`src/rtl/square_cal_pkg.sv`:
```
// Shared constants for the square_cal block: operand width default, result width
// derivation and the largest possible square at the default width.
package square_cal_pkg;

   localparam int DEFAULT_WIDTH = 6;

   function automatic int calc_owidth(input int w);
      return 2 * w;
   endfunction

   localparam int DEFAULT_OWIDTH = calc_owidth(DEFAULT_WIDTH);
   localparam int MAX_SQUARE     = 3969;

endpackage

```
`src/rtl/square_cal_if.sv`:
```
// Operand/result bundle of square_cal; the master drives the operand, the slave
// returns the combinational and registered squares.
interface square_cal_if
   import square_cal_pkg::*;
#(
   parameter int WIDTH  = DEFAULT_WIDTH,
   parameter int OWIDTH = calc_owidth(WIDTH)
);

   logic [WIDTH-1:0]  value;
   logic [OWIDTH-1:0] square;
   logic [OWIDTH-1:0] square_q;
   logic              square_q_valid;

   modport master (
      output value,
      input  square,
      input  square_q,
      input  square_q_valid
   );

   modport slave (
      input  value,
      output square,
      output square_q,
      output square_q_valid
   );

endinterface

```
`src/rtl/square_pp_row.sv`:
```
// One partial-product row of the squarer: the operand gated by one of its own bits,
// shifted into position and added to the running sum with a ripple-carry adder.
module square_pp_row
   import square_cal_pkg::*;
#(
   parameter int WIDTH  = DEFAULT_WIDTH,
   parameter int OWIDTH = calc_owidth(WIDTH),
   parameter int ROW    = 1
) (
   input  logic [WIDTH-1:0]  value,
   input  logic              sel,
   input  logic [OWIDTH-1:0] acc_in,
   output logic [OWIDTH-1:0] acc_out
);

   logic [OWIDTH-1:0] pp;
   logic              carry;

   assign pp = OWIDTH'(value & {WIDTH{sel}}) << ROW;

   // The carry out of the top bit is always zero because the full square fits in OWIDTH bits.
   always_comb begin
      carry   = 1'b0;
      acc_out = '0;
      for (int k = 0; k < OWIDTH; k++) begin
         acc_out[k] = acc_in[k] ^ pp[k] ^ carry;
         carry      = (acc_in[k] & pp[k]) | (carry & (acc_in[k] ^ pp[k]));
      end
   end

endmodule

```
`src/rtl/square_cal.sv`:
```
// Unsigned squarer built from an explicit partial-product array, with a registered
// copy of the result and a flag marking it as computed since reset release.
module square_cal
   import square_cal_pkg::*;
#(
   parameter int WIDTH  = DEFAULT_WIDTH,
   parameter int OWIDTH = calc_owidth(WIDTH)
) (
   input  logic       clk,
   input  logic       reset,
   square_cal_if.slave bus
);

   logic [WIDTH-1:0][OWIDTH-1:0] acc;
   logic [OWIDTH-1:0]            square_q;
   logic                         square_q_valid;

   // Row 0 needs no adder; each later row accumulates onto the previous sum.
   assign acc[0] = OWIDTH'(bus.value & {WIDTH{bus.value[0]}});

   for (genvar i = 1; i < WIDTH; i++) begin : g_row
      square_pp_row #(
         .WIDTH  (WIDTH),
         .OWIDTH (OWIDTH),
         .ROW    (i)
      ) u_row (
         .value   (bus.value),
         .sel     (bus.value[i]),
         .acc_in  (acc[i-1]),
         .acc_out (acc[i])
      );
   end

   assign bus.square = acc[WIDTH-1];

   always_ff @(posedge clk or negedge reset) begin
      if (!reset) begin
         square_q       <= '0;
         square_q_valid <= 1'b0;
      end else begin
         square_q       <= bus.square;
         square_q_valid <= 1'b1;
      end
   end

   assign bus.square_q       = square_q;
   assign bus.square_q_valid = square_q_valid;

endmodule

```
`src/flat_wrapper.sv`:
```
// flat-port wrapper written by rule: the top's interface ports become plain ports
module square_cal_flat import square_cal_pkg::*;
#(
   parameter int WIDTH  = DEFAULT_WIDTH,
   parameter int OWIDTH = calc_owidth(WIDTH)
)
  (clk, reset, bus_value, bus_square, bus_square_q, bus_square_q_valid);
  square_cal_if #(.WIDTH(WIDTH), .OWIDTH(OWIDTH)) bus_i ();
  input  logic clk;
  input  logic reset;
  input wire logic [$bits(bus_i.value)-1:0] bus_value;
  output wire logic [$bits(bus_i.square)-1:0] bus_square;
  output wire logic [$bits(bus_i.square_q)-1:0] bus_square_q;
  output wire logic [$bits(bus_i.square_q_valid)-1:0] bus_square_q_valid;
  assign bus_i.value = bus_value;
  assign bus_square = bus_i.square;
  assign bus_square_q = bus_i.square_q;
  assign bus_square_q_valid = bus_i.square_q_valid;
  square_cal #(.WIDTH(WIDTH), .OWIDTH(OWIDTH)) u_core (.clk(clk), .reset(reset), .bus(bus_i));
endmodule
```
`config.mk`:
```
export PLATFORM = asap7
export DESIGN_NAME = square_cal_flat
export DESIGN_NICKNAME = d
export VERILOG_FILES = /design/src/rtl/square_cal_pkg.sv /design/src/rtl/square_cal_if.sv /design/src/rtl/square_pp_row.sv /design/src/rtl/square_cal.sv /design/src/flat_wrapper.sv
export SDC_FILE = /design/constraint.sdc
export NUM_CORES = 1
export LEC_CHECK = 0
export BUFFER_PORTS_ARGS = -buffer_cell BUFx2_ASAP7_75t_R
export CAP_MARGIN = 20
export CORE_UTILIZATION = 49
export CORNER = BC
export CTS_CLUSTER_SIZE = 24
export DETAILED_ROUTE_END_ITERATION = 12
export GPL_TIMING_DRIVEN = 0
export HOLD_SLACK_MARGIN = 8.0
export PLACE_DENSITY = 0.76
export SYNTH_ARGS = -nofsm -noshare
export SYNTH_HDL_FRONTEND = slang
export SYNTH_SLANG_ARGS = --single-unit
```
`constraint.sdc`:
```
# times in ps, capacitances in fF
create_clock -name clk -period 600 [get_ports clk]
set_clock_uncertainty 5 [all_clocks]
set_input_delay 90 -clock clk [delete_from_list [all_inputs] [get_ports clk]]
set_output_delay 90 -clock clk [all_outputs]
set_load 2 [all_outputs]
```
`asap7_excerpts/config.mk`:
```
# Excerpt of asap7/config.mk
# A value set with ?= is a default, which the design's own settings replace.
export DONT_USE_CELLS          = *x1p*_ASAP7* *xp*_ASAP7*
export DONT_USE_CELLS          += SDF* ICG*
export IO_PLACER_H             ?= M4
export IO_PLACER_V             ?= M5
export MIN_ROUTING_LAYER       ?= M2
export MIN_CLK_ROUTING_LAYER   ?= M4
export MAX_ROUTING_LAYER       ?= M7
```
`asap7_excerpts/tech.lef`:
```
# Excerpt of asap7/lef/asap7_tech_1x_201209.lef
LAYER M2
  TYPE ROUTING ;
  DIRECTION HORIZONTAL ;
  WIDTH 0.018 ;
  PITCH 0.045 0.036 ;
END M2
LAYER M3
  TYPE ROUTING ;
  DIRECTION VERTICAL ;
  PITCH 0.036 ;
  WIDTH 0.018 ;
END M3
LAYER M4
  TYPE ROUTING ;
  DIRECTION HORIZONTAL ;
  PITCH 0.048 ;
  WIDTH 0.024 ;
END M4
LAYER M5
  TYPE ROUTING ;
  DIRECTION VERTICAL ;
  PITCH 0.048 ;
  WIDTH 0.024 ;
END M5
LAYER M6
  TYPE ROUTING ;
  DIRECTION HORIZONTAL ;
  PITCH 0.064 ;
  WIDTH 0.032 ;
END M6
LAYER M7
  TYPE ROUTING ;
  DIRECTION VERTICAL ;
  PITCH 0.064 ;
  WIDTH 0.032 ;
  TYPE ROUTING ;
  DIRECTION VERTICAL ;
END M7
# Excerpt of asap7/lef/asap7sc7p5t_28_R_1x_220121a.lef
SITE asap7sc7p5t
  CLASS CORE ;
  SIZE 0.054 BY 0.270 ;
END asap7sc7p5t
```
`asap7_excerpts/setRC.tcl`:
```
# Excerpt of asap7/setRC.tcl
# kohm/um and fF/um, for estimates until the routed wires are extracted.
set_layer_rc -layer M2 -resistance 4.62311E-02 -capacitance 1.84542E-01
set_layer_rc -layer M3 -resistance 3.63251E-02 -capacitance 1.53955E-01
set_layer_rc -layer M4 -resistance 2.03083E-02 -capacitance 1.89434E-01
set_layer_rc -layer M5 -resistance 1.93005E-02 -capacitance 1.71593E-01
set_layer_rc -layer M6 -resistance 1.18619E-02 -capacitance 1.76146E-01
set_layer_rc -layer M7 -resistance 1.25311E-02 -capacitance 1.47030E-01
set_wire_rc -signal -resistance 3.23151E-02 -capacitance 1.73323E-01
set_wire_rc -clock -resistance 5.13971E-02 -capacitance 1.44549E-01
```
`asap7_excerpts/cells.lib`:
```
/* Excerpt of the cell library that the flow read, with its values unchanged. It holds, for a
   selection of cell families, the type with the most total area after synthesis of the first run.
   Some cells of the worst setup path after layout of the first run are included. Some of that
   path's arcs have their delay table, in full. Of an arc's conditions, only those that set its
   delay on the path are kept. Further tables are examples, with their first few index points only.
   All files have the units and conditions of the first. Other cells, attributes and tables are
   omitted. */
/* asap7/lib/NLDM/asap7sc7p5t_OA_RVT_FF_nldm_211120.lib.gz */
library (asap7sc7p5t_OA_RVT_FF_nldm_211120) {
  delay_model : table_lookup;
  capacitive_load_unit (1,ff);
  leakage_power_unit : "1pW";
  time_unit : "1ps";
  voltage_unit : "1V";
  input_threshold_pct_fall : 50;
  input_threshold_pct_rise : 50;
  nom_temperature : 0;
  nom_voltage : 0.77;
  output_threshold_pct_fall : 50;
  output_threshold_pct_rise : 50;
  slew_lower_threshold_pct_fall : 10;
  slew_lower_threshold_pct_rise : 10;
  slew_upper_threshold_pct_fall : 90;
  slew_upper_threshold_pct_rise : 90;
  operating_conditions (PVT_0P77V_0C) {
    process : 1;
    temperature : 0;
    voltage : 0.77;
  }
  lu_table_template (delay_template_7x7_x1) {
    variable_1 : input_net_transition;
    variable_2 : total_output_net_capacitance;
  }
  cell (OA211x2_ASAP7_75t_R) {
    area : 0.11664;
    pin (Y) {
      direction : output;
      function : "(A1 * B * C) + (A2 * B * C)";
      timing () {
        related_pin : "C";
        timing_sense : positive_unate;
        timing_type : combinational;
        when : "(A1 * A2 * B)";
        cell_fall (delay_template_7x7_x1) {
          index_1 ("5, 10, 20, 40, 80, 160, 320");
          index_2 ("1.44, 2.88, 5.76, 11.52, 23.04, 46.08, 92.16");
          values ( \
            "27.1437, 30.0481, 34.6625, 42.3958, 56.3538, 83.3534, 137.074", \
            "28.6706, 31.5883, 36.2155, 43.9349, 57.895, 84.929, 138.605", \
            "31.9513, 34.8739, 39.486, 47.2416, 61.2327, 88.2592, 141.959", \
            "39.046, 41.9706, 46.5695, 54.2892, 68.2576, 95.2904, 148.977", \
            "51.105, 54.2167, 59.0118, 66.8086, 80.8461, 107.709, 161.442", \
            "68.6112, 72.0345, 77.2663, 85.5249, 99.8177, 126.838, 180.398", \
            "94.7547, 98.6063, 104.514, 113.382, 128.08, 155.176, 208.584" \
          );
        }
      }
    }
    pin (A1) {
      direction : input;
      capacitance : 0.541166;
    }
    pin (A2) {
      direction : input;
      capacitance : 0.570419;
    }
    pin (B) {
      direction : input;
      capacitance : 0.437017;
    }
    pin (C) {
      direction : input;
      capacitance : 0.447261;
    }
  }
}
/* asap7/lib/NLDM/asap7sc7p5t_SIMPLE_RVT_FF_nldm_211120.lib.gz */
library (asap7sc7p5t_SIMPLE_RVT_FF_nldm_250407) {
  lu_table_template (delay_template_7x7) {
    variable_1 : input_net_transition;
    variable_2 : total_output_net_capacitance;
  }
  power_lut_template (power_template_7x7) {
    variable_1 : input_transition_time;
    variable_2 : total_output_net_capacitance;
  }
  cell (FAx1_ASAP7_75t_R) {
    area : 0.20412;
    cell_leakage_power : 145.43;
    leakage_power () {
      value : 145.43;
    }
    pin (CON) {
      direction : output;
      function : "(!A * !B) + (!A * !CI) + (!B * !CI)";
      internal_power () {
        related_pin : "CI";
        rise_power (power_template_7x7) {
          index_1 ("5, 10, 20");
          index_2 ("0.72, 1.44");
          values ( \
            "0.563796, 0.567679", \
            "0.555499, 0.561588", \
            "0.542444, 0.551325" \
          );
        }
      }
    }
    pin (SN) {
      direction : output;
      function : "(A * B * !CI) + (A * !B * CI) + (!A * B * CI) + (!A * !B * !CI)";
    }
    pin (A) {
      direction : input;
      capacitance : 2.04328;
    }
    pin (B) {
      direction : input;
      capacitance : 2.24198;
    }
    pin (CI) {
      direction : input;
      capacitance : 1.65129;
    }
  }
  cell (XNOR2x2_ASAP7_75t_R) {
    area : 0.16038;
    cell_leakage_power : 154.365;
    leakage_power () {
      value : 154.365;
    }
    pin (Y) {
      direction : output;
      function : "(A * B) + (!A * !B)";
      timing () {
        related_pin : "A";
        timing_sense : non_unate;
        timing_type : combinational;
        cell_rise (delay_template_7x7) {
          index_1 ("5, 10, 20, 40, 80, 160, 320");
          index_2 ("1.44, 2.88, 5.76, 11.52, 23.04, 46.08, 92.16");
          values ( \
            "20.7353, 23.0027, 27.0735, 34.8093, 50.057, 80.4482, 141.163", \
            "21.8907, 24.1635, 28.2302, 35.9698, 51.2082, 81.6053, 142.325", \
            "23.9129, 26.1828, 30.26, 37.9975, 53.2424, 83.6396, 144.36", \
            "26.8231, 29.0927, 33.1683, 40.911, 56.1569, 86.5518, 147.274", \
            "31.0096, 33.2846, 37.3655, 45.1078, 60.3724, 90.7595, 151.457", \
            "37.1066, 39.3993, 43.4907, 51.2607, 66.5124, 96.9251, 157.647", \
            "45.9423, 48.2674, 52.3752, 60.1464, 75.4276, 105.762, 166.506" \
          );
        }
      }
    }
    pin (A) {
      direction : input;
      capacitance : 1.08224;
    }
    pin (B) {
      direction : input;
      capacitance : 1.01434;
    }
  }
}
/* asap7/lib/NLDM/asap7sc7p5t_SEQ_RVT_FF_nldm_220123.lib */
library (asap7sc7p5t_SEQ_RVT_FF_nldm_220123) {
  power_lut_template (passive_power_template_7x1) {
    variable_1 : input_transition_time;
  }
  cell (DFFASRHQNx1_ASAP7_75t_R) {
    area : 0.37908;
    leakage_power () {
      value : 190.671;
    }
    pin (QN) {
      direction : output;
      function : "IQN";
    }
    pin (CLK) {
      direction : input;
      capacitance : 0.503152;
      internal_power () {
        when : "(!D * !RESETN * !SETN * !QN)";
        rise_power (passive_power_template_7x1) {
          index_1 ("5, 10, 20");
          values ( \
            "0.3345, 0.32966, 0.324972" \
          );
        }
      }
    }
    pin (D) {
      direction : input;
      capacitance : 0.623429;
    }
    pin (RESETN) {
      direction : input;
      capacitance : 0.802909;
    }
    pin (SETN) {
      direction : input;
      capacitance : 1.16446;
    }
    ff (IQN,IQNN) {
      clear : "!SETN";
      clocked_on : "CLK";
      next_state : "!D";
      preset : "!RESETN";
    }
  }
}
```
Use of the excerpt's cells after synthesis of the first run
{"cell_type": "DFFASRHQNx1", "count": 12, "area_um2": 4.549}
{"cell_type": "FAx1", "count": 13, "area_um2": 2.654}
{"cell_type": "XNOR2x2", "count": 11, "area_um2": 1.764}
{"cell_type": "OA211x2", "count": 6, "area_um2": 0.700}
{"cell_type": "other types (26)", "count": 95, "area_um2": 7.552}
{"cell_type": "all cells", "count": 137, "area_um2": 17.219}

Cell delays on the worst setup path of the routed design of the first run
Loads are pin plus wire capacitance. Wire resistance can move a delay away from a plain table lookup.
{"block": "layout_path_start", "path_type": "input to output", "input_arrival_ps": 90.0}
{"cell_type": "BUFx12f", "arc": "A -> Y", "edges": "rise -> rise", "wire_delay_in_ps": 0.2, "input_transition_ps": 0.5, "fanout": 2, "load_cap_fF": 3.50, "cell_delay_ps": 9.6}
{"cell_type": "BUFx12f", "arc": "A -> Y", "edges": "rise -> rise", "wire_delay_in_ps": 0.2, "input_transition_ps": 5.6, "fanout": 4, "load_cap_fF": 6.20, "cell_delay_ps": 11.9}
{"cell_type": "INVx5", "arc": "A -> Y", "edges": "rise -> fall", "wire_delay_in_ps": 0.5, "input_transition_ps": 7.5, "fanout": 2, "load_cap_fF": 1.86, "cell_delay_ps": 4.2}
{"cell_type": "OR4x1", "arc": "B -> Y", "edges": "fall -> fall", "wire_delay_in_ps": 0.2, "input_transition_ps": 4.3, "fanout": 1, "load_cap_fF": 1.24, "cell_delay_ps": 25.6}
{"cell_type": "NAND2x1", "arc": "B -> Y", "edges": "fall -> rise", "wire_delay_in_ps": 0.1, "input_transition_ps": 12.7, "fanout": 1, "load_cap_fF": 0.58, "cell_delay_ps": 7.9}
{"cell_type": "AO32x1", "arc": "B2 -> Y", "edges": "rise -> rise", "wire_delay_in_ps": 0.1, "input_transition_ps": 9.6, "fanout": 1, "load_cap_fF": 2.44, "cell_delay_ps": 23.3}
{"cell_type": "FAx1", "arc": "A -> CON", "edges": "rise -> fall", "wire_delay_in_ps": 0.4, "input_transition_ps": 20.1, "fanout": 2, "load_cap_fF": 2.99, "cell_delay_ps": 23.8}
{"cell_type": "FAx1", "arc": "A -> CON", "edges": "fall -> rise", "wire_delay_in_ps": 0.2, "input_transition_ps": 37.5, "fanout": 2, "load_cap_fF": 1.85, "cell_delay_ps": 27.7}
{"cell_type": "XNOR2x2", "arc": "A -> Y", "edges": "rise -> rise", "wire_delay_in_ps": 0.1, "input_transition_ps": 39.0, "fanout": 1, "load_cap_fF": 1.09, "cell_delay_ps": 26.1}
{"cell_type": "XNOR2x2", "arc": "B -> Y", "edges": "rise -> fall", "wire_delay_in_ps": 0.1, "input_transition_ps": 8.4, "fanout": 1, "load_cap_fF": 2.08, "cell_delay_ps": 26.5}
{"cell_type": "FAx1", "arc": "A -> CON", "edges": "fall -> rise", "wire_delay_in_ps": 0.1, "input_transition_ps": 10.3, "fanout": 2, "load_cap_fF": 3.37, "cell_delay_ps": 29.1}
{"cell_type": "FAx1", "arc": "CON -> SN", "edges": "rise -> fall", "wire_delay_in_ps": 0.0, "input_transition_ps": 53.2, "fanout": 2, "load_cap_fF": 2.25, "cell_delay_ps": 23.2}
{"cell_type": "MAJx2", "arc": "C -> Y", "edges": "fall -> fall", "wire_delay_in_ps": 0.3, "input_transition_ps": 48.3, "fanout": 3, "load_cap_fF": 2.85, "cell_delay_ps": 30.9}
{"cell_type": "OR4x1", "arc": "A -> Y", "edges": "fall -> fall", "wire_delay_in_ps": 0.3, "input_transition_ps": 13.0, "fanout": 1, "load_cap_fF": 0.56, "cell_delay_ps": 22.9}
{"cell_type": "OA211x2", "arc": "C -> Y", "edges": "fall -> fall", "wire_delay_in_ps": 0.0, "input_transition_ps": 8.8, "fanout": 1, "load_cap_fF": 2.06, "cell_delay_ps": 29.6}
{"cell_type": "FAx1", "arc": "A -> CON", "edges": "fall -> rise", "wire_delay_in_ps": 0.0, "input_transition_ps": 12.8, "fanout": 2, "load_cap_fF": 3.31, "cell_delay_ps": 29.4}
{"cell_type": "FAx1", "arc": "CON -> SN", "edges": "rise -> fall", "wire_delay_in_ps": 0.0, "input_transition_ps": 52.5, "fanout": 1, "load_cap_fF": 2.15, "cell_delay_ps": 22.7}
{"cell_type": "FAx1", "arc": "A -> CON", "edges": "fall -> rise", "wire_delay_in_ps": 0.2, "input_transition_ps": 46.3, "fanout": 2, "load_cap_fF": 1.77, "cell_delay_ps": 28.8}
{"cell_type": "INVx1", "arc": "A -> Y", "edges": "rise -> fall", "wire_delay_in_ps": 0.2, "input_transition_ps": 39.7, "fanout": 1, "load_cap_fF": 0.47, "cell_delay_ps": 8.0}
{"cell_type": "AO32x1", "arc": "B2 -> Y", "edges": "fall -> fall", "wire_delay_in_ps": 0.0, "input_transition_ps": 10.1, "fanout": 2, "load_cap_fF": 2.00, "cell_delay_ps": 26.4}
{"cell_type": "XNOR2x2", "arc": "A -> Y", "edges": "fall -> rise", "wire_delay_in_ps": 0.3, "input_transition_ps": 15.1, "fanout": 2, "load_cap_fF": 1.45, "cell_delay_ps": 22.9}
{"cell_type": "BUFx3", "arc": "A -> Y", "edges": "rise -> rise", "wire_delay_in_ps": 0.1, "input_transition_ps": 8.9, "fanout": 1, "load_cap_fF": 2.28, "cell_delay_ps": 13.7}
{"block": "layout_capture", "t_arrival_ps": 568.1, "t_required_ps": 505.0, "path_slack_ps": -63.1}

==> results of run 1 <==
==> final timing paths <==
kind / slack [ps] / depth (start not counted) / to
worst max-delay path: -63 / 20 / bus_square[10]
worst min-delay path: 55 / 1 / u_core.bus.square_q[0]
max in group asynchronous: 525 / 1 / u_core.bus.square_q[9]
min in group clk: 58 / 1 / u_core.bus.square_q[0]
==> registers in the layout (all words and copies together) (netlist names) <==
register and count:
u_core.bus.square_q_valid 1, u_core.bus.square_q 11
==> metal layers <==
layer | GRT usage | up-vias | share of wire
M6 | 0 | 0 | 0
M3 | 0.163 | 67 | 0.57
M5 | 0.0250 | 0 | 0.034
M2 | 0.116 | 698 | 0.30
M1 | - | 501 | -
M4 | 0.0234 | 17 | 0.097
M7 | 0 | - | 0
==> cell type report <==
type,instances,area (sq um),share of cell area
well taps,42,1.22,0.0505
multi-input cells,77,10.0,0.414
inverters,37,1.76,0.0728
flip-flops and latches,12,4.55,0.188
repair buffers,52,4.56,0.188
plain buffers,8,1.06,0.0439
tie cells,15,0.656,0.0271
clock buffers,4,0.394,0.0162
==> cell usage in the layout, fill, tap and decap left out, types with 6 or more instances in the layout <==
master and n:
INVx1 33, AND2x2 7, TIEHIx1 13, BUFx2 25, OA211x2 6, XNOR2x2 11
NAND2x1 12, DFFASRHQNx1 12, FAx1 13, BUFx3 29
==> power groups by stage <==
stage	Clock (mW)	Sequential (mW)	Combinational (mW)
after floorplan	0	0.0455	0.102
after global placement	0	0.0456	0.135
after detailed placement	0	0.0457	0.137
after CTS	0.0237	0.0449	0.150
after global routing	0.0247	0.0452	0.161
final	0.0235	0.0448	0.154
==> kinds of logic after synthesis <==
family                   after synthesis
AND/OR/NAND/NOR                       32
buffers and inverters                 46
AO/OA/AOI/OAI                         18
flip-flops                            12
adder cells (fa/ha/maj)               14
other                                  2
XOR/XNOR                              13
==> timing repair <==
action,in CTS,in global routing
endpoints found under the hold margin,0,0
setup buffers,19,7
setup endpoints to repair,6,5
pin swaps,18,13
resized for setup,18,5
==> stage by stage <==
step / utilization / area [sq um]
after detailed placement: 0.637 / 21.2
after global placement: 0.637 / 21.2
after floorplan: - / 18.0
final: 0.727 / 24.2
after CTS: 0.711 / 23.7
after global routing: 0.727 / 24.2
==> summary.txt, run 1 <==
status -> finished with violations
failing checks -> negative setup slack
Residual DRC -> 0
Vias/cell -> 5.19
TNS Setup -> -208 ps
placed cells -> 220
Slew headroom -> 0.821
vias -> 1,283
Chip Width -> 7.93 um
Sink Count -> 12
Final setup viols -> 4
Core Region -> 33.4 sq um
n_diodes -> 0
Max-Cap Viols -> 0
peak supply drop -> 6.72 mV
clock share of power -> 0.105
Hold WS -> 54.5 ps
most instantiated library cell after synthesis -> INVx1
Wirelength per Cell -> 1.29 um
fin worst setup slack -> -63.1 ps
adder-cell share of the synthesized area -> 0.162
synthesized flop and latch total -> 12
M3 routed WL -> 181 um
final count of hold timing violations -> 0
max-slew violations -> 0
internal power -> 0.137 mW
Sw Share -> 0.383
Sequential Power Share -> 0.201
Comb pwr share -> 0.693
total gr overflow -> 0
post-synthesis average cell area -> 0.126 sq um
IO Count -> 33
final wirelength -> 319 um
die height -> 7.93 um
switching power -> 0.0853 mW
clk buf depth -> 2
Compound-Gate Fraction of Synth Area -> 0.126
DRT iter0 DRCs -> 16
Period minus WS final -> 663 ps
CP Max Fanout -> 4
synth cell count leaders -> INVx1 (35), FAx1 (13), DFFASRHQNx1 (12), NAND2x1 (12), XNOR2x2 (11)
largest family of logic cells by synthesized area -> simple AND/OR/NAND/NOR gates
crit path cell chain -> BUFx12f, BUFx12f, INVx5, OR4x1, NAND2x1, AO32x1, FAx1, FAx1, XNOR2x2, XNOR2x2, FAx1, MAJx2, OR4x1, OA211x2, FAx1, FAx1, INVx1, AO32x1, XNOR2x2, BUFx3
kind of cell adding the most delay to the critical path -> adder cells
TritonRoute pass-1 iters -> 2
M4 WL -> 31 um
Seq/Total Area, Yosys -> 0.264
fillers -> 183
Hold Path Class -> in -> async
total CTS buffers -> 3
Final Power -> 0.223 mW
Tightest Pin Transition -> 57.4 ps
pwr/cell area -> 9180 nW/um^2
CP Data Arrival Time -> 568 ps
pin count of the biggest net entering global routing -> 13
nets@finish -> 227
DP Worst Slack -> -124 ps
clock slew at reported path FFs -> 15 ps
Post-CTS Hold Buffers -> 0
die area -> 62.8 sq um
FFs w/ async S/R, synth -> 1.00
Starting Density -> 0.516
most used cell along the critical path -> FAx1
CTS root buffer -> BUFx2
Area growth syn-to-layout -> 40.8%
Placer Congestion -> 0.495
share of cells above drive strength 1 -> 0.498
Crit path required time -> 505 ps
synth unique cells -> 30
period utilisation layout -> 1.11
leakage -> 15.1 nW
Synth Instances -> 137
M2 wire length -> 95 um
Synth Cell Area -> 17.2 sq um
Cell Count, Final, Fillers Out -> 247
crit path buf inv count -> 5
Yosys warnings -> 1
Synth area leaders -> DFFASRHQNx1 (26%), FAx1 (15%), XNOR2x2 (10%), INVx1 (8.9%), NAND2x1 (6.1%)
CP max stage delay -> 52 ps
cell taking the most area after synthesis -> DFFASRHQNx1
CP Launch Type -> input pin
RSZ-0062 raised after global routing -> yes
post-synth top area share -> 0.264
fmax -> 1510 MHz
critical path class -> in -> out
CP endpoint kind -> output pin
CP max-delay cell -> FAx1
share of synthesized cell area in and, or, nand and nor gates -> 0.169
post-route ant nets -> 0
dpl hpwl -> 256 um
num rows -> 21
H-tree Lvls -> 1
GRT Total Usage -> 0.0679
CTS tree -> done
xor and xnor fraction of the mapped netlist area -> 0.121
vias in the first global route -> 1,291
crit path from -> bus_value[2]
Port Buffers -> 28
most common flop cell mapped by yosys -> DFFASRHQNx1
global-route wire length before repair -> 540 um
(Power assumes the default switching activity.)
==> inputs of run 2 (changes only) <==
CORE_UTILIZATION = 51   (was 49)
PLACE_DENSITY = 0.77   (was 0.76)
SYNTH_HIERARCHICAL = 1   (was default)
SYNTH_MINIMUM_KEEP_SIZE = 0   (was default)
==> summary.txt, run 2 <==
status -> finished with violations
failing checks -> negative setup slack
post-synth top area share -> 0.236
synthesized flop and latch total -> 13
Post-CTS Hold Buffers -> 0
most common flop cell mapped by yosys -> DFFASRHQNx1
fin util -> 0.709
fmax -> 1350 MHz
nets@finish -> 288
GRT Total Usage -> 0.0522
vias in the first global route -> 1,312
die area -> 72.4 sq um
post-route ant nets -> 0
post-synthesis average cell area -> 0.121 sq um
CP endpoint kind -> output pin
crit path cell chain -> BUFx12f, BUFx6f, AND3x4, FAx1, INVx1, FAx1, INVx1, FAx1, INVx1, FAx1, FAx1, FAx1, FAx1, FAx1, FAx1, FAx1, FAx1, FAx1, INVx1, FAx1, XNOR2x2, BUFx3
total CTS buffers -> 3
most used cell along the critical path -> FAx1
CP max stage delay -> 54 ps
most instantiated library cell after synthesis -> INVx1
Residual DRC -> 0
critical path class -> in -> out
total gr overflow -> 0
die height -> 8.51 um
crit path buf inv count -> 7
clock slew at reported path FFs -> 16 ps
DP Worst Slack -> -201 ps
Crit path required time -> 505 ps
most common cell after layout, fill and taps aside -> INVx1
IO Count -> 33
Core Region -> 40.2 sq um
CTS tree -> done
clk buf depth -> 2
Period minus WS final -> 738 ps
Synth Cell Area -> 21.6 sq um
Hold Path Class -> in -> async
Synth area leaders -> FAx1 (24%), DFFASRHQNx1 (23%), INVx1 (11%), AND2x2 (11%), XNOR2x2 (5.9%)
n_diodes -> 0
Final Power -> 0.300 mW
pin count of the biggest net entering global routing -> 14
FFs w/ async S/R, synth -> 1.00
period utilisation layout -> 1.23
RSZ-0062 raised after global routing -> yes
Seq/Total Area, Yosys -> 0.228
Yosys warnings -> 38
cell taking the most area after synthesis -> FAx1
fin worst setup slack -> -138 ps
Area growth syn-to-layout -> 32.0%
Tightest Pin Transition -> 50.8 ps
peak supply drop -> 3.78 mV
TritonRoute pass-1 iters -> 2
leakage -> 17.6 nW
Top Registers -> u_core/bus.square_q x12, u_core/bus.square_q_valid x1
Sink Count -> 13
synth unique cells -> 16
Starting Density -> 0.537
final count of hold timing violations -> 0
global-route wire length before repair -> 483 um
CP Data Arrival Time -> 643 ps
vias -> 1,292
CP Max Fanout -> 5
CP Launch Type -> input pin
DRT iter0 DRCs -> 37
CTS root buffer -> BUFx2
Synth Instances -> 179
synth cell count leaders -> INVx1 (54), AND2x2 (26), FAx1 (25)
Slew headroom -> 0.841
Final setup viols -> 7
Placer Congestion -> 0.468
max FFs per register -> 12
final wirelength -> 245 um
H-tree Lvls -> 1
max-slew violations -> 0
Port Buffers -> 32
Chip Width -> 8.51 um
most frequent cells in the layout -> INVx1 (54), BUFx2 (42), AND2x2 (25), FAx1 (25)
pwr/cell area -> 10,500 nW/um^2
placed cells -> 285
Max-Cap Viols -> 0
dpl hpwl -> 227 um
CP max-delay cell -> FAx1
kind of cell adding the most delay to the critical path -> adder cells
largest register by flop count -> u_core/bus.square_q
Vias/cell -> 4.31
share of cells above drive strength 1 -> 0.425
num rows -> 23
Wirelength per Cell -> 0.817 um
TNS Setup -> -509 ps
Cell Count, Final, Fillers Out -> 300
run 2: logic make-up after synthesis:
logic type / share of synthesized area
fa+ha+maj: 0.236
simple gates: 0.220
flops: 0.228
buf+inv: 0.160
xor+xnor: 0.152
other cells: 0.00405
run 2: routing by layer:
layer  vias to the layer above  GRT usage  wire (um)  part of all wire
M6                           0          0          0                 0
M1                         541          -          -                 -
M4                          17     0.0125         19             0.078
M5                           0     0.0300         12             0.049
M7                           -          0          0                 0
M2                         686     0.0931         75              0.31
M3                          48      0.118        137              0.56
run 2: final cells by class:
class                      count  area, sq um
buffer                        15         1.09
multi-input combinational     95         13.3
clock buffer                   4        0.292
tap                           46         1.34
tie                           30         1.31
inverter                      54         2.36
timing repair buffer          43         3.89
fill                         235         11.7
sequential                    13         4.93
run 2: power by group:
part / internal, mW / total [mW] / switching (mW)
Clock: 0.00884 / 0.0184 / 0.00952
Combinational: 0.114 / 0.227 / 0.113
Sequential: 0.0515 / 0.0548 / 0.00335
Total: 0.174 / 0.300 / 0.126
run 2: metrics by stage:
step	instance area, sq um	hold WS [ps]
after global routing	28.5	55.1
after CTS	28.5	55.6
after global placement	26.6	89.5
final	28.5	55.6
after floorplan	22.9	68.1
after detailed placement	26.6	89.4
run 2: worst paths after layout:
| path | end | start | slack [ps] | cells after the start |
|---|---|---|---|---|
| max in group asynchronous | u_core/bus.square_q[10] | reset | 524 | 1 |
| max | bus_square[11] | bus_value[0] | -138 | 22 |
| min | u_core/bus.square_q[0] | reset | 56 | 1 |
| min in group clk | u_core/bus.square_q[5] | bus_value[5] | 83 | 3 |
run 2: repair_timing:
action	4_1_cts	5_1_grt
pin swaps	17	17
setup endpoints to repair	10	9
resized for setup	16	0
setup buffers	20	1
==> inputs of run 3 (changes only) <==
--- a/config.mk
+++ b/config.mk
@@ -14,5 +14,5 @@
 export GPL_TIMING_DRIVEN = 0
 export HOLD_SLACK_MARGIN = 8.0
-export PLACE_DENSITY = 0.77
+export PLACE_DENSITY = 0.81
 export SYNTH_ARGS = -nofsm -noshare
 export SYNTH_HDL_FRONTEND = slang
==> constraint.sdc (replaced) <==
# times in ps, capacitances in fF
create_clock -name clk -period 600 [get_ports clk]
set_clock_uncertainty 5 [all_clocks]
set_input_delay 120 -clock clk [delete_from_list [all_inputs] [get_ports clk]]
set_output_delay 120 -clock clk [all_outputs]
set_load 2 [all_outputs]
==> summary.txt, run 3 (synthesis results as in run 2) <==
fmax -> 1250 MHz
die height -> 8.51 um
dpl hpwl -> 247 um
CP Data Arrival Time -> 677 ps
fillers -> 226
die area -> 72.4 sq um
Slew headroom -> 0.834
pin count of the biggest net entering global routing -> 14
CTS root buffer -> BUFx2
Hold Path Class -> in -> async
Vias/cell -> 4.35
leakage -> 17.9 nW
most common cell after layout, fill and taps aside -> INVx1
GRT Total Usage -> 0.0634
final count of hold timing violations -> 0
TNS Setup -> -986 ps
CP Max Fanout -> 3
Final Power -> 0.313 mW
M3 routed WL -> 161 um
Max-Cap Viols -> 0
final wirelength -> 286 um
fin util -> 0.718
design area -> 28.9 sq um
IO Count -> 33
CP endpoint kind -> output pin
Chip Width -> 8.51 um
CP Launch Type -> input pin
peak supply drop -> 3.56 mV
critical path class -> in -> out
fin worst setup slack -> -202 ps
Sink Count -> 13
DRT iter0 DRCs -> 41
CTS tree -> done
total CTS buffers -> 3
Port Buffers -> 32
Area after DPL -> 26.6 sq um
Hold WS -> 85.7 ps
clk buf depth -> 2
H-tree Lvls -> 1
vias -> 1,323
total gr overflow -> 0
Area growth syn-to-layout -> 33.7%
clock slew at reported path FFs -> 15 ps
Post-CTS Hold Buffers -> 0
TritonRoute pass-1 iters -> 2
largest register by flop count -> u_core/bus.square_q
Residual DRC -> 0
global-route wire length before repair -> 583 um
Final setup viols -> 10
M4 WL -> 23 um
nets@finish -> 292
failing checks -> negative setup slack
pwr/cell area -> 10,800 nW/um^2
Wirelength per Cell -> 0.941 um
post-route ant nets -> 0
num rows -> 23
status -> finished with violations
share of cells above drive strength 1 -> 0.434
max-slew violations -> 0
most frequent cells in the layout -> INVx1 (54), BUFx2 (41), AND2x2 (25), FAx1 (25), BUFx3 (21)
vias in the first global route -> 1,513
Tightest Pin Transition -> 53.1 ps
Top Registers -> u_core/bus.square_q x12, u_core/bus.square_q_valid x1
Crit path required time -> 475 ps
n_diodes -> 0
Period minus WS final -> 802 ps
Starting Density -> 0.537
max FFs per register -> 12
period utilisation layout -> 1.34
RSZ-0062 raised after global routing -> yes
M2 wire length -> 84 um
Core Region -> 40.2 sq um
Placer Congestion -> 0.465
[run 3: critical path, cell delays in order]
cell,delay (ps)
BUFx12f,10
BUFx6f,11
AND3x4,19
FAx1,15
INVx1,14
FAx1,20
INVx1,12
FAx1,17
INVx1,12
FAx1,25
FAx1,48
FAx1,31
FAx1,53
FAx1,29
FAx1,54
FAx1,31
FAx1,55
FAx1,23
INVx1,13
FAx1,19
XNOR2x2,29
BUFx3,14
[run 3: stage by stage]
step,setup slack (ps),cells
2_1_floorplan,-178,207
3_3_place_gp,-256,285
3_5_place_dp,-268,285
4_1_cts,-233,311
5_1_grt,-228,304
6_report,-202,304
[run 3: repair_timing]
item	4_1_cts	5_1_grt
setup endpoints to repair	12	11
pin swaps	24	23
resized for setup	17	0
setup buffers	23	4
[run 3: final timing paths]
path | from | to | slack, ps | cells past startpoint
max | bus_value[0] | bus_square[11] | -202 | 22
min | reset | u_core/bus.square_q[0] | 86 | 1
min in group clk | bus_value[5] | u_core/bus.square_q[5] | 112 | 3
max in group asynchronous | reset | u_core/bus.square_q[1] | 495 | 1
[run 3: layer usage]
metal	vias to the layer above	track usage	share of wire
M1	553	-	-
M2	700	0.113	0.29
M3	53	0.145	0.56
M4	17	0.0131	0.080
M5	0	0.0363	0.059
M6	0	0	0
M7	-	0	0
[run 3: layout make-up]
type                    instances  area (sq um)  share of cell area
tie cells                      30          1.31              0.0454
plain buffers                  15          1.09              0.0378
repair buffers                 47          4.26               0.147
multi-input cells              95          13.3               0.461
flip-flops and latches         13          4.93               0.170
clock buffers                   4         0.292              0.0101
inverters                      54          2.36              0.0817
well taps                      46          1.34              0.0464
[run 3: where the power goes]
group	internal (mW)	switching, mW
registers	0.0515	0.00333
logic	0.123	0.117
clock network	0.00884	0.00972
